--- src/rtl/debug_io_ctrl.sv ---
// debug_io_ctrl
// Debug-port access sequencer sitting directly upstream of the CPU state mux.
// It takes one host command at a time, borrows the addressed resource
// (icache, dcache or regfile port 2) from the CPU for a short access window,
// and hands the read data back on a valid/ready response channel.
//
// Ports
//   clk, rst          rising-edge clock, synchronous active-high reset
//   cmd_valid/ready   host command handshake (ready only while idle)
//   cmd_op            1=ICRD 2=ICWR 3=DCRD 4=REGRD, anything else is illegal
//   cmd_addr          target address, truncated to the selected resource
//   cmd_wdata         icache write data (ICWR only)
//   rsp_valid/ready   response handshake
//   rsp_data          read data (0 for writes and illegal ops)
//   rsp_err           set for an illegal op
//   debug             mode code to the mux, 0 = CPU owns everything
//   ext_icache_*      icache control (active-low ceb/web)
//   ext_dcache_*      dcache control (read-only: web and bweb stay inactive)
//   ext_reg_*         regfile port-2 read strobe and address
//   icache_dout, dcache_dout, reg_rdata2
//                     resource read data, valid one cycle after the strobe
module debug_io_ctrl #(
    parameter int DEBUG_WIDTH = 3,
    parameter int CMD_AW      = 16,
    parameter int IADDR_WIDTH = 10,
    parameter int DADDR_WIDTH = 10,
    parameter int RADDR_WIDTH = 5,
    parameter int DATA_WIDTH  = 32
) (
    input  logic                   clk,
    input  logic                   rst,
    input  logic                   cmd_valid,
    output logic                   cmd_ready,
    input  logic [DEBUG_WIDTH-1:0] cmd_op,
    input  logic [CMD_AW-1:0]      cmd_addr,
    input  logic [DATA_WIDTH-1:0]  cmd_wdata,
    output logic                   rsp_valid,
    input  logic                   rsp_ready,
    output logic [DATA_WIDTH-1:0]  rsp_data,
    output logic                   rsp_err,
    output logic [DEBUG_WIDTH-1:0] debug,
    output logic                   ext_icache_ceb,
    output logic                   ext_icache_web,
    output logic [IADDR_WIDTH-1:0] ext_icache_addr,
    output logic [DATA_WIDTH-1:0]  ext_icache_din,
    output logic                   ext_dcache_ceb,
    output logic                   ext_dcache_web,
    output logic [DATA_WIDTH-1:0]  ext_dcache_bweb,
    output logic [DADDR_WIDTH-1:0] ext_dcache_addr,
    output logic                   ext_reg_read2,
    output logic [RADDR_WIDTH-1:0] ext_reg_rs2,
    input  logic [DATA_WIDTH-1:0]  icache_dout,
    input  logic [DATA_WIDTH-1:0]  dcache_dout,
    input  logic [DATA_WIDTH-1:0]  reg_rdata2
);

    localparam logic [1:0] S_IDLE    = 2'd0;
    localparam logic [1:0] S_ACCESS  = 2'd1;
    localparam logic [1:0] S_CAPTURE = 2'd2;
    localparam logic [1:0] S_RESP    = 2'd3;

    localparam logic [DEBUG_WIDTH-1:0] OP_ICRD  = DEBUG_WIDTH'(1);
    localparam logic [DEBUG_WIDTH-1:0] OP_ICWR  = DEBUG_WIDTH'(2);
    localparam logic [DEBUG_WIDTH-1:0] OP_DCRD  = DEBUG_WIDTH'(3);
    localparam logic [DEBUG_WIDTH-1:0] OP_REGRD = DEBUG_WIDTH'(4);

    logic [1:0]             r_state;
    logic [DEBUG_WIDTH-1:0] r_op;
    logic [IADDR_WIDTH-1:0] r_iaddr;
    logic [DADDR_WIDTH-1:0] r_daddr;
    logic [RADDR_WIDTH-1:0] r_raddr;
    logic [DATA_WIDTH-1:0]  r_wdata;
    logic [DATA_WIDTH-1:0]  r_rspData;
    logic                   r_rspErr;

    logic w_accept;
    logic w_legal;
    logic w_inAccess;
    logic w_opIcache;

    assign w_accept   = cmd_valid && (r_state == S_IDLE);
    assign w_legal    = (cmd_op == OP_ICRD) || (cmd_op == OP_ICWR) ||
                        (cmd_op == OP_DCRD) || (cmd_op == OP_REGRD);
    assign w_inAccess = (r_state == S_ACCESS);
    assign w_opIcache = (r_op == OP_ICRD) || (r_op == OP_ICWR);

    // Sequencer. Each target only latches its own address so the address
    // buses of resources that are not being accessed stay quiet. An illegal
    // op never touches a resource and goes straight to the response state.
    always_ff @(posedge clk) begin
        if (rst) begin
            r_state   <= S_IDLE;
            r_op      <= '0;
            r_iaddr   <= '0;
            r_daddr   <= '0;
            r_raddr   <= '0;
            r_wdata   <= '0;
            r_rspData <= '0;
            r_rspErr  <= 1'b0;
        end else begin
            case (r_state)
                S_IDLE: begin
                    if (w_accept) begin
                        r_op      <= cmd_op;
                        r_rspData <= '0;
                        if (w_legal) begin
                            r_rspErr <= 1'b0;
                            r_state  <= S_ACCESS;
                            if ((cmd_op == OP_ICRD) || (cmd_op == OP_ICWR)) begin
                                r_iaddr <= cmd_addr[IADDR_WIDTH-1:0];
                            end
                            if (cmd_op == OP_ICWR) begin
                                r_wdata <= cmd_wdata;
                            end
                            if (cmd_op == OP_DCRD) begin
                                r_daddr <= cmd_addr[DADDR_WIDTH-1:0];
                            end
                            if (cmd_op == OP_REGRD) begin
                                r_raddr <= cmd_addr[RADDR_WIDTH-1:0];
                            end
                        end else begin
                            r_rspErr <= 1'b1;
                            r_state  <= S_RESP;
                        end
                    end
                end
                S_ACCESS: begin
                    r_state <= S_CAPTURE;
                end
                S_CAPTURE: begin
                    // Resource data is valid this cycle; a write has no
                    // read data so rsp_data keeps the 0 set on accept.
                    case (r_op)
                        OP_ICRD:  r_rspData <= icache_dout;
                        OP_DCRD:  r_rspData <= dcache_dout;
                        OP_REGRD: r_rspData <= reg_rdata2;
                        default:  r_rspData <= '0;
                    endcase
                    r_state <= S_RESP;
                end
                default: begin
                    if (rsp_ready) begin
                        r_state <= S_IDLE;
                    end
                end
            endcase
        end
    end

    // Strobes are decoded from the state so they are active for exactly the
    // single ACCESS cycle and only for the resource the latched op selects.
    assign cmd_ready       = (r_state == S_IDLE);
    assign debug           = ((r_state == S_ACCESS) || (r_state == S_CAPTURE)) ? r_op : '0;
    assign ext_icache_ceb  = !(w_inAccess && w_opIcache);
    assign ext_icache_web  = !(w_inAccess && (r_op == OP_ICWR));
    assign ext_icache_addr = r_iaddr;
    assign ext_icache_din  = r_wdata;
    assign ext_dcache_ceb  = !(w_inAccess && (r_op == OP_DCRD));
    assign ext_dcache_web  = 1'b1;
    assign ext_dcache_bweb = '1;
    assign ext_dcache_addr = r_daddr;
    assign ext_reg_read2   = w_inAccess && (r_op == OP_REGRD);
    assign ext_reg_rs2     = r_raddr;
    assign rsp_valid       = (r_state == S_RESP);
    assign rsp_data        = r_rspData;
    assign rsp_err         = r_rspErr;

endmodule

--- config.mk ---
export PLATFORM = ihp-sg13g2
export DESIGN_NAME = debug_io_ctrl
export DESIGN_NICKNAME = d
export VERILOG_FILES = /design/src/rtl/debug_io_ctrl.sv
export SDC_FILE = /design/constraint.sdc
export NUM_CORES = 1
export LEC_CHECK = 0
export BUFFER_PORTS_ARGS = -buffer_cell sg13g2_buf_2
export CORE_MARGIN = 17
export CORE_UTILIZATION = 30
export DETAILED_ROUTE_END_ITERATION = 12
export PLACE_DENSITY = 0.57
export SLEW_MARGIN = 20
export SYNTH_ARGS = -nofsm -noshare
export SYNTH_HDL_FRONTEND = slang
export SYNTH_SLANG_ARGS = --single-unit
--- constraint.sdc ---
create_clock -name clk -period 2.8 [get_ports clk]
set_input_delay 0.84 -clock clk [delete_from_list [all_inputs] [get_ports clk]]
set_output_delay 0.84 -clock clk [all_outputs]
set_load 0.01 [all_outputs]
==> impl_metrics.csv, run 1 <==
group,metric,value,unit
placed_design,place.gp.congestion,0.614,
die,die_h,220,microns
clocking,cts_max_level,4,
placed_design,numPortBuffers,243,
routing,wl_metal3,13.3,mm
grt,grt_overflow,0,
sta,setup-violations-final,0,
clocking,cts_setup_buffers,0,
clocking,cts-resized-gates,0,
sta,drv_fanout,1,
placed_design,hpwlAfterDp,22.3,mm
hold_path,hold_depth,2,
clocking,cts_buffer_depth,2,
critical_path,path_depth,5,
grt,grt_max_degree,17,
grt,antenna_found_initial,0,
critical_path,cp_data_arrival_time,1.22,ns
power_and_ir_drop,p_per_area,252,mW/mm^2
routing,ant_nets,0,
critical_path,critPathLaunch,"r_state[0]",
critical_path,worstPathCellList,"buf_1, nand2b_1, nor2_1, nand3b_1, buf_2",
die,die-area,0.0483,sq mm
grt,use_metal4,0.00227,
sta,min_period,2.06,ns
routing,vias_per_cell,5.11,
final_layout,insertedDiodeCount,0,
sta,tns,0,ns
sta,finalHoldViolations,0,
synth,yosysWarnings,1,
sta,finClkSkew,0.00408,ns
synth,syn_area,0.0103,sq mm
critical_path,slowest_delay,0.23,ns
final_layout,layout.nets,1152,
outcome,violations,"max-fanout violations",
grt,grt_util_all_layers,0.0741,
routing,num_vias,5109,
grt,grtUsagemetal3,0.131,
routing,route.metal4.wl,501,microns
synth,synth_top_area_share,0.450,
grt,grt_pass1_vias,5649,
critical_path,rr_worst_depth,8,
critical_path,r2r_start,"r_state[0]",
grt,grt_pass1_wl,40.1,mm
power_and_ir_drop,vdd_drop_max,5560,uV
synth,syn_inst,622,
sta,rsz0062_at_grt,"false",
critical_path,slowest_stage,"dfrbpq_1",
routing,wirelength,26.9,mm
hold_path,hold_class,"reg -> reg",
routing,wl_per_cell,26.9,microns
clocking,cts_tree,"done",
sta,max_slew_margin,0.807,
synth,syn_avg_cell_area,16.6,sq um
routing,drc,0,
final_layout,syn_to_final_growth,35.6,%
outcome,status,"complete, but fails checks",
clocking,clk_latency,0.30,ns
routing,metal2_length,13.1,mm
critical_path,crit_family,"simple AND/OR/NAND/NOR gates",
power_and_ir_drop,p_leak,1290,nW
sta,slew_viol_final,0,
final_layout,layout_commonest_cell,"buf_2",
final_layout,final_cell_mix,"buf_2, nor2b_1, tiehi",
synth,synth_area_leaders,"dfrbpq_1, mux2_1, nor2b_1",
clocking,clock_sinks,95,
synth,ys_types,28,
routing,firstDrtPassIters,4,
critical_path,cp_num_buf_inv,2,
run,max_cap_viol_count,0,
die,io_pins,283,
synth,yosys_register_bits,95,
critical_path,critPathCaptureType,"output pin",
critical_path,path_class,"reg -> out",
critical_path,critPathRequiredTime,1.96,ns
die,taps,0,
synth,yosysTopAreaCell,"dfrbpq_1",
routing,drt_iter0_drc,245,
clocking,clk_pin_slew,0.03,ns
clocking,numCtsBuffers,17,
final_layout,postLayoutCoreUtil,0.417,
die,rows,48,
final_layout,drive_above_1_share,0.266,
critical_path,cp_max_fo,8,
synth,ys_seq_area_frac,0.450,
grt,use_metal2,0.167,
die,start_util,0.308,
grt,grt.busiest_layer,"Metal2",
synth,ys.flop_type,"dfrbpq_1",
clocking,ctsRootBufferMaster,"buf_8",
clocking,postCtsHoldBufs,0,
sta,period_share,0.735,
sta,tightestPinTransition,0.483,ns
hold_path,hold_start,"r_op[1]",
sta,fmax,486,MHz
die,dieWidth,220,microns
die,core,0.0336,sq mm
critical_path,timing.critical_path.from_type,"flip-flop",
-- through the flow --
step | total power [mW] | instance area [sq um] | setup slack (ns) | cells | hold slack, ns
2_1_floorplan | 2.14 | 11300 | 1.09 | 749 | 0.360
3_3_place_gp | 2.27 | 13300 | 0.696 | 982 | 0.366
3_5_place_dp | 2.27 | 13300 | 0.678 | 982 | 0.367
4_1_cts | 3.58 | 14000 | 0.683 | 1000 | 0.376
5_1_grt | 3.67 | 14000 | 0.564 | 1000 | 0.393
6_report | 3.54 | 14000 | 0.741 | 1000 | 0.369
-- metal layers --
| metal | share of wire | vias to the layer above |
|---|---|---|
| Metal1 | - | 2812 |
| Metal2 | 0.49 | 2229 |
| Metal3 | 0.50 | 68 |
| Metal4 | 0.019 | 0 |
| Metal5 | 0 | - |
-- state kept, by name, summed over array words and instances (netlist names) --
signal and cells:
ext_icache_din 32, rsp_data 32, ext_dcache_addr 10, ext_reg_rs2 5, r_state 2, r_op 3
ext_icache_addr 10, rsp_err 1
-- tightest hold or removal path: stages, from the launching register on --
cell      delay (ns)
dfrbpq_1        0.22
o21ai_1         0.06
a21oi_1         0.06
-- synth_stat cells, drive strengths merged, types with 2 or more instances --
library cell  instances
a21oi                 3
and2                  6
buf                  95
dfrbpq               95
inv                   4
mux2                 90
nand2                 3
nand2b                5
nand3                36
nand4                66
nor2                  5
nor2b               167
nor4                  2
o21ai                38
-- area by class of cell --
class                   count  area [sq um]
clock inverters             1          5.44
multi-input cells         427          4840
tie cells                 128           929
inverters                   4          23.6
repair buffers            328          2830
clock buffers              17           749
fillers                  2156         19600
flip-flops and latches     95          4650
-- final timing paths --
path / endpoint / slack (ns)
setup / recovery: ext_icache_web / 0.74
hold / removal: r_op[1] / 0.37
setup reg to reg: rsp_data[1] / 1.18
hold reg to reg: r_op[1] / 0.37
-- report_power, final --
| group | switching [mW] | total [mW] | internal, mW |
|---|---|---|---|
| Combinational | 0.197 | 0.370 | 0.173 |
| Clock | 0.424 | 1.28 | 0.856 |
| Sequential | 0.0120 | 1.89 | 1.88 |
-- logic make-up after synthesis --
family	share of synthesized area
AND/OR/NAND/NOR	0.270
buffers and inverters	0.0814
multiplexers	0.158
AO/OA/AOI/OAI	0.0374
other	0.000702
XOR/XNOR	0.00281
flip-flops	0.450
(Power assumes the default switching activity.)
==> run 2, diff against run 1 <==
- ABC_AREA: default -> 1
- PLACE_DENSITY: 0.57 -> 0.59
- clock period: 2.8 -> 1.9 ns (I/O delays scaled with it)
==> run 2 against run 1 <==
- the flow still finishes with violations (max-fanout violations)
- global-route usage up 0.089 points
- largest cell class is now flip-flops and latches
- synthesized cell count up 0.80%
- clock power up 45%
- critical path type unchanged
- clock skew down 0.0017 ns
- synthesized area down 12%
- critical path depth down 1
- sequential share of layout area up 3.4 points
==> impl_metrics.csv, run 2 <==
group,metric,value,unit
placed_design,hpwlAfterDp,21.2,mm
clocking,clk_pin_slew,0.03,ns
die,io_pins,283,
critical_path,worstPathCellList,"inv_1, buf_1, a22oi_1, buf_2",
synth,yosysWarnings,1,
final_layout,drive_above_1_share,0.275,
critical_path,r2r_start,"r_op[0]",
synth,synth.most_common_cell,"nand2_1",
final_layout,multi_input_area,0.00328,sq mm
synth,ys_seq_area_frac,0.512,
die,rows,45,
final_layout,fillerInstances,1914,
die,taps,0,
sta,drv_fanout,1,
die,die_h,208,microns
sta,finClkSkew,0.00241,ns
final_layout,insertedDiodeCount,0,
final_layout,regArea,0.00465,sq mm
power_and_ir_drop,vdd_drop_max,6540,uV
placed_design,numPortBuffers,243,
grt,grt_pass1_vias,5272,
synth,synth_top_area_share,0.512,
grt,grt_pass1_wl,36.2,mm
grt,grt_overflow,0,
critical_path,critPathLaunch,"r_op[0]",
critical_path,timing.critical_path.from_type,"flip-flop",
placed_design,dp_slack,0.275,ns
grt,grt_util_all_layers,0.0750,
die,die-area,0.0433,sq mm
synth,ys.flop_type,"dfrbpq_1",
sta,tightestPinTransition,0.465,ns
sta,rsz0062_at_grt,"false",
die,dieWidth,208,microns
clocking,cts_tree,"done",
placed_design,place.gp.congestion,0.559,
synth,ys_types,21,
placed_design,place_area,0.0119,sq mm
critical_path,cp_data_arrival_time,1.15,ns
routing,drt_iter0_drc,110,
outcome,status,"complete, but fails checks",
synth,yosys_register_bits,95,
sta,setup-violations-final,0,
synth,synthTopCellsByCount,"nand2_1, dfrbpq_1, a21oi_1",
sta,tns,0,ns
clocking,cts_buffer_depth,2,
sta,min_period,1.72,ns
synth,syn_area,0.00909,sq mm
routing,route.metal4.wl,190,microns
clocking,clock_sinks,95,
critical_path,cp_max_fo,8,
final_layout,layout_commonest_cell,"buf_2",
final_layout,final_cell_mix,"buf_2, tiehi, nand2_1",
clocking,postCtsHoldBufs,0,
synth,syn_inst,627,
routing,wl_per_cell,25.1,microns
routing,wl_metal3,12.4,mm
hold_path,hold_start,"ext_icache_din[11]",
power_and_ir_drop,finalPower,5.21,mW
clocking,cts_max_level,4,
routing,vias_per_cell,4.87,
clocking,numCtsBuffers,17,
critical_path,critPathRequiredTime,1.33,ns
clocking,cts_setup_buffers,0,
final_layout,final_cells,1000,
clocking,ctsRootBufferMaster,"buf_8",
sta,slew_viol_final,0,
power_and_ir_drop,p_per_area,410,mW/mm^2
outcome,violations,"max-fanout violations",
sta,worst_slack,0.182,ns
critical_path,critPathCaptureType,"output pin",
synth,syn_avg_cell_area,14.5,sq um
placed_design,dp_cells,982,
grt,grt_max_degree,17,
synth,synth_area_leaders,"dfrbpq_1, a21oi_1, nand3_1",
routing,metal2_length,12.6,mm
routing,firstDrtPassIters,4,
routing,drc,0,
critical_path,slowest_stage,"dfrbpq_1",
sta,fmax,582,MHz
hold_path,hold_class,"reg -> reg",
critical_path,slowest_delay,0.25,ns
sta,finalHoldViolations,0,
synth,yosysTopAreaCell,"dfrbpq_1",
run,max_cap_viol_count,0,
power_and_ir_drop,p_leak,1110,nW
sta,period_share,0.904,
grt,antenna_found_initial,0,
routing,wirelength,25.1,mm
final_layout,syn_to_final_growth,39.9,%
critical_path,path_class,"reg -> out",
die,core,0.0296,sq mm
final_layout,stdcell_area,0.0127,sq mm
clocking,clk_latency,0.29,ns
routing,num_vias,4869,
final_layout,layout.nets,1152,
sta,max_slew_margin,0.815,
die,start_util,0.307,
routing,ant_nets,0,
[run 2: changes by cell type in the layout (fill, tap and decap cells not counted), sizes merged, moves of 25 or more]
cell,delta
nand3,+54
nor2b,-166
nand2,+109
mux2,-90
nand4,-66
a21oi,+91
inv,+64
o21ai,+25
[run 2: path summary, 6_finish.rpt]
path / to / slack (ns) / cells past startpoint
worst max register to register: rsp_data[20] / 0.42 / 8
worst min-delay path: ext_icache_din[11] / 0.28 / 2
worst min register to register: ext_icache_din[11] / 0.28 / 2
worst max-delay path: ext_icache_ceb / 0.18 / 4
[run 2: layout make-up]
class,instances,share of cell area
timing repair buffer,309,0.214
inverter,68,0.0291
tie,128,0.0731
clock buffer,17,0.0589
clock inverter,1,0.000428
multi-input combinational,382,0.258
sequential,95,0.366
[run 2: kinds of logic (layout without fill, tap and decap cells)]
family | Yosys count | after routing | share of synthesized area
flip-flops | 95 | 95 | 0.512
buffers and inverters | 149 | 395 | 0.127
AO/OA/AOI/OAI | 158 | 158 | 0.158
AND/OR/NAND/NOR | 223 | 223 | 0.201
other | 1 | 128 | 0.000799
XOR/XNOR | 1 | 1 | 0.00160
[run 2: worst max-delay path: cells and delay by family, from the launching register on]
family	cells	cell delay, ns
buffers and inverters	3	0.49
DFF	1	0.25
AOI/OAI and AO/OA	1	0.11
[run 2: routing by layer]
layer | track usage | up-vias | part of all wire
Metal5 | 0 | - | 0
Metal4 | 0 | 0 | 0.0076
Metal3 | 0.132 | 32 | 0.49
Metal2 | 0.172 | 2116 | 0.50
Metal1 | - | 2721 | -
[run 2: metrics by stage]
stage	utilization	hold WS, ns
after global routing	0.430	0.299
after CTS	0.430	0.286
after detailed placement	0.404	0.277
after global placement	0.404	0.275
final	0.430	0.283
after floorplan	-	0.290
[run 2: where the power goes]
part	switching, mW	internal (mW)	total (mW)
Sequential	0.0278	2.80	2.83
Combinational	0.316	0.202	0.518
Clock	0.602	1.26	1.86
[run 2: what timing repair did]
item                                    CTS  global route
endpoints found under the hold margin     0             0
endpoints found under the setup margin    0             1
resized for setup                         0             1
==> run 3, diff against run 2 <==
- CTS_BUF_LIST: default -> sg13g2_buf_4
- clock period: 1.9 -> 2.2 ns (I/O delays scaled with it)
==> run 3 against run 2 <==
- the run still ends with max-fanout violations unresolved
- clock power fell by 64%
- non-clock buffer count unchanged
- routed wire length hardly changed
- first-iteration DRC count increased by 16%
- sequential cell count is the same
- sequential share of layout area up 1.6 points
- critical path depth grew 1
- design area fell by 4.1%
- critical path type unchanged
- highest routed layer is now Metal5
==> impl_metrics.csv, run 3 (synthesis gave the netlist of run 2 again) <==
group,metric,value,unit
outcome,status,"complete, but fails checks",
outcome,violations,"max-fanout violations",
sta,min_period,1.88,ns
die,taps,0,
critical_path,critPathRequiredTime,1.54,ns
grt,grt_util_all_layers,0.0751,
critical_path,cp_max_fo,8,
die,core,0.0296,sq mm
clocking,clk_pin_slew,0.05,ns
final_layout,final_cell_mix,"buf_2, tiehi, nand2_1",
die,io_pins,283,
power_and_ir_drop,p_int,2.86,mW
critical_path,timing.critical_path.from_type,"flip-flop",
power_and_ir_drop,p_comb_frac,0.126,
critical_path,slowest_delay,0.25,ns
final_layout,fillerInstances,1957,
sta,finalHoldViolations,0,
sta,period_share,0.856,
clocking,clock_sinks,95,
routing,drc,0,
die,die_h,208,microns
power_and_ir_drop,p_switching,0.677,mW
clocking,cts_max_level,4,
clocking,clk_latency,0.30,ns
critical_path,path_class,"reg -> out",
placed_design,numPortBuffers,243,
clocking,numCtsBuffers,17,
die,dieWidth,208,microns
routing,firstDrtPassIters,4,
routing,num_vias,4853,
grt,antenna_found_initial,0,
power_and_ir_drop,finalPower,3.54,mW
power_and_ir_drop,p_per_area,290,mW/mm^2
clocking,cts_setup_buffers,0,
sta,slew_viol_final,0,
critical_path,slowest_stage,"dfrbpq_1",
final_layout,insertedDiodeCount,0,
power_and_ir_drop,vdd_drop_max,5110,uV
critical_path,cp_data_arrival_time,1.22,ns
clocking,cts_buffer_depth,2,
clocking,cts-resized-gates,0,
routing,vias_per_cell,4.85,
critical_path,worstPathCellList,"inv_1, nor2_2, and2_1, nand2_1, buf_2",
clocking,cts_tree,"done",
clocking,postCtsHoldBufs,0,
hold_path,hold_end,"ext_icache_din[11]",
final_layout,syn_to_final_growth,34.1,%
sta,setup-violations-final,0,
critical_path,critPathCaptureType,"output pin",
critical_path,worstReg2RegEnd,"rsp_data[19]",
power_and_ir_drop,p_leak,1120,nW
final_layout,layout.nets,1152,
critical_path,r2r_start,"r_op[2]",
critical_path,r2r_setup_slack,0.68,ns
run,max_cap_viol_count,0,
placed_design,hpwlAfterDp,21.0,mm
die,die-area,0.0433,sq mm
routing,drt_iter0_drc,128,
power_and_ir_drop,clkPwrFrac,0.189,
routing,ant_nets,0,
sta,tns,0,ns
sta,holdWs,0.287,ns
die,rows,45,
routing,wl_per_cell,25.1,microns
die,start_util,0.307,
hold_path,hold_depth,2,
sta,rsz0062_at_grt,"false",
grt,grt_overflow,0,
final_layout,layout_commonest_cell,"buf_2",
grt,grt_pass1_vias,5234,
grt,grt_max_degree,17,
hold_path,hold_class,"reg -> reg",
grt,grt_pass1_wl,36.2,mm
sta,tightestPinTransition,0.464,ns
clocking,ctsRootBufferMaster,"buf_4",
sta,finClkSkew,0.00763,ns
sta,max_slew_margin,0.815,
power_and_ir_drop,seqPwrFrac,0.686,
power_and_ir_drop,power.share.switching,0.191,
critical_path,rr_worst_depth,9,
final_layout,drive_above_1_share,0.273,
sta,drv_fanout,1,
routing,wirelength,25.1,mm
sta,fmax,531,MHz
hold_path,hold_start,"ext_icache_din[11]",
placed_design,place.gp.congestion,0.556,
-- run 3: cell count changes in the layout (fill, tap and decap cells not counted) --
cell	previous run	this run
buf_16	16	0
buf_4	2	17
buf_1	59	60
nor3_2	2	1
buf_2	247	248
buf_8	2	1
nor3_1	2	3
-- run 3: power by group through the flow --
stage / registers (mW) / logic (mW) / clock network, mW
after floorplan: 2.47 / 0.243 / 0
after global placement: 2.46 / 0.442 / 0
after detailed placement: 2.46 / 0.445 / 0
after CTS: 2.42 / 0.447 / 0.716
after global routing: 2.43 / 0.500 / 0.777
final: 2.43 / 0.445 / 0.668
-- run 3: critical path: cells and delay by family, from the launching register on --
| family | cells | cell delay (ns) |
|---|---|---|
| DFF | 1 | 0.25 |
| buffers and inverters | 2 | 0.19 |
| and+or+nand+nor | 3 | 0.49 |
-- run 3: routing by layer --
metal,global-route usage,wire length (microns)
Metal4,0.000512,431
Metal2,0.168,12100
Metal3,0.135,12600
Metal5,0,14
-- run 3: cell type report --
type                    count  area, sq um  share of cell area
multi-input cells         382         3270               0.269
flip-flops and latches     95         4650               0.382
repair buffers            309         2710               0.222
clock inverters             1         5.44            0.000447
inverters                  68          370              0.0304
clock buffers              17          247              0.0202
tie cells                 128          929              0.0762
-- run 3: per-stage QoR --
step | utilization | std cells | setup WS (ns) | instance area, sq um
global route | 0.412 | 1000 | 0.111 | 12200
global placement | 0.404 | 982 | 0.477 | 11900
CTS | 0.412 | 1000 | 0.265 | 12200
floorplan | - | 754 | 0.787 | 10000
detailed placement | 0.404 | 982 | 0.473 | 11900
finish | 0.412 | 1000 | 0.316 | 12200
-- run 3: how the worst max path moves through the flow --
stage / from / end / slack (ns) / depth (start not counted)
after global placement: cmd_valid / ext_icache_din[22] / 0.48 / 8
after global routing: r_op[1] / ext_dcache_ceb / 0.11 / 5
after detailed placement: cmd_valid / ext_icache_din[19] / 0.47 / 8
after CTS: r_state[1] / debug[2] / 0.26 / 4
after floorplan: r_op[1] / ext_icache_ceb / 0.79 / 6
final: r_op[1] / ext_dcache_ceb / 0.32 / 5
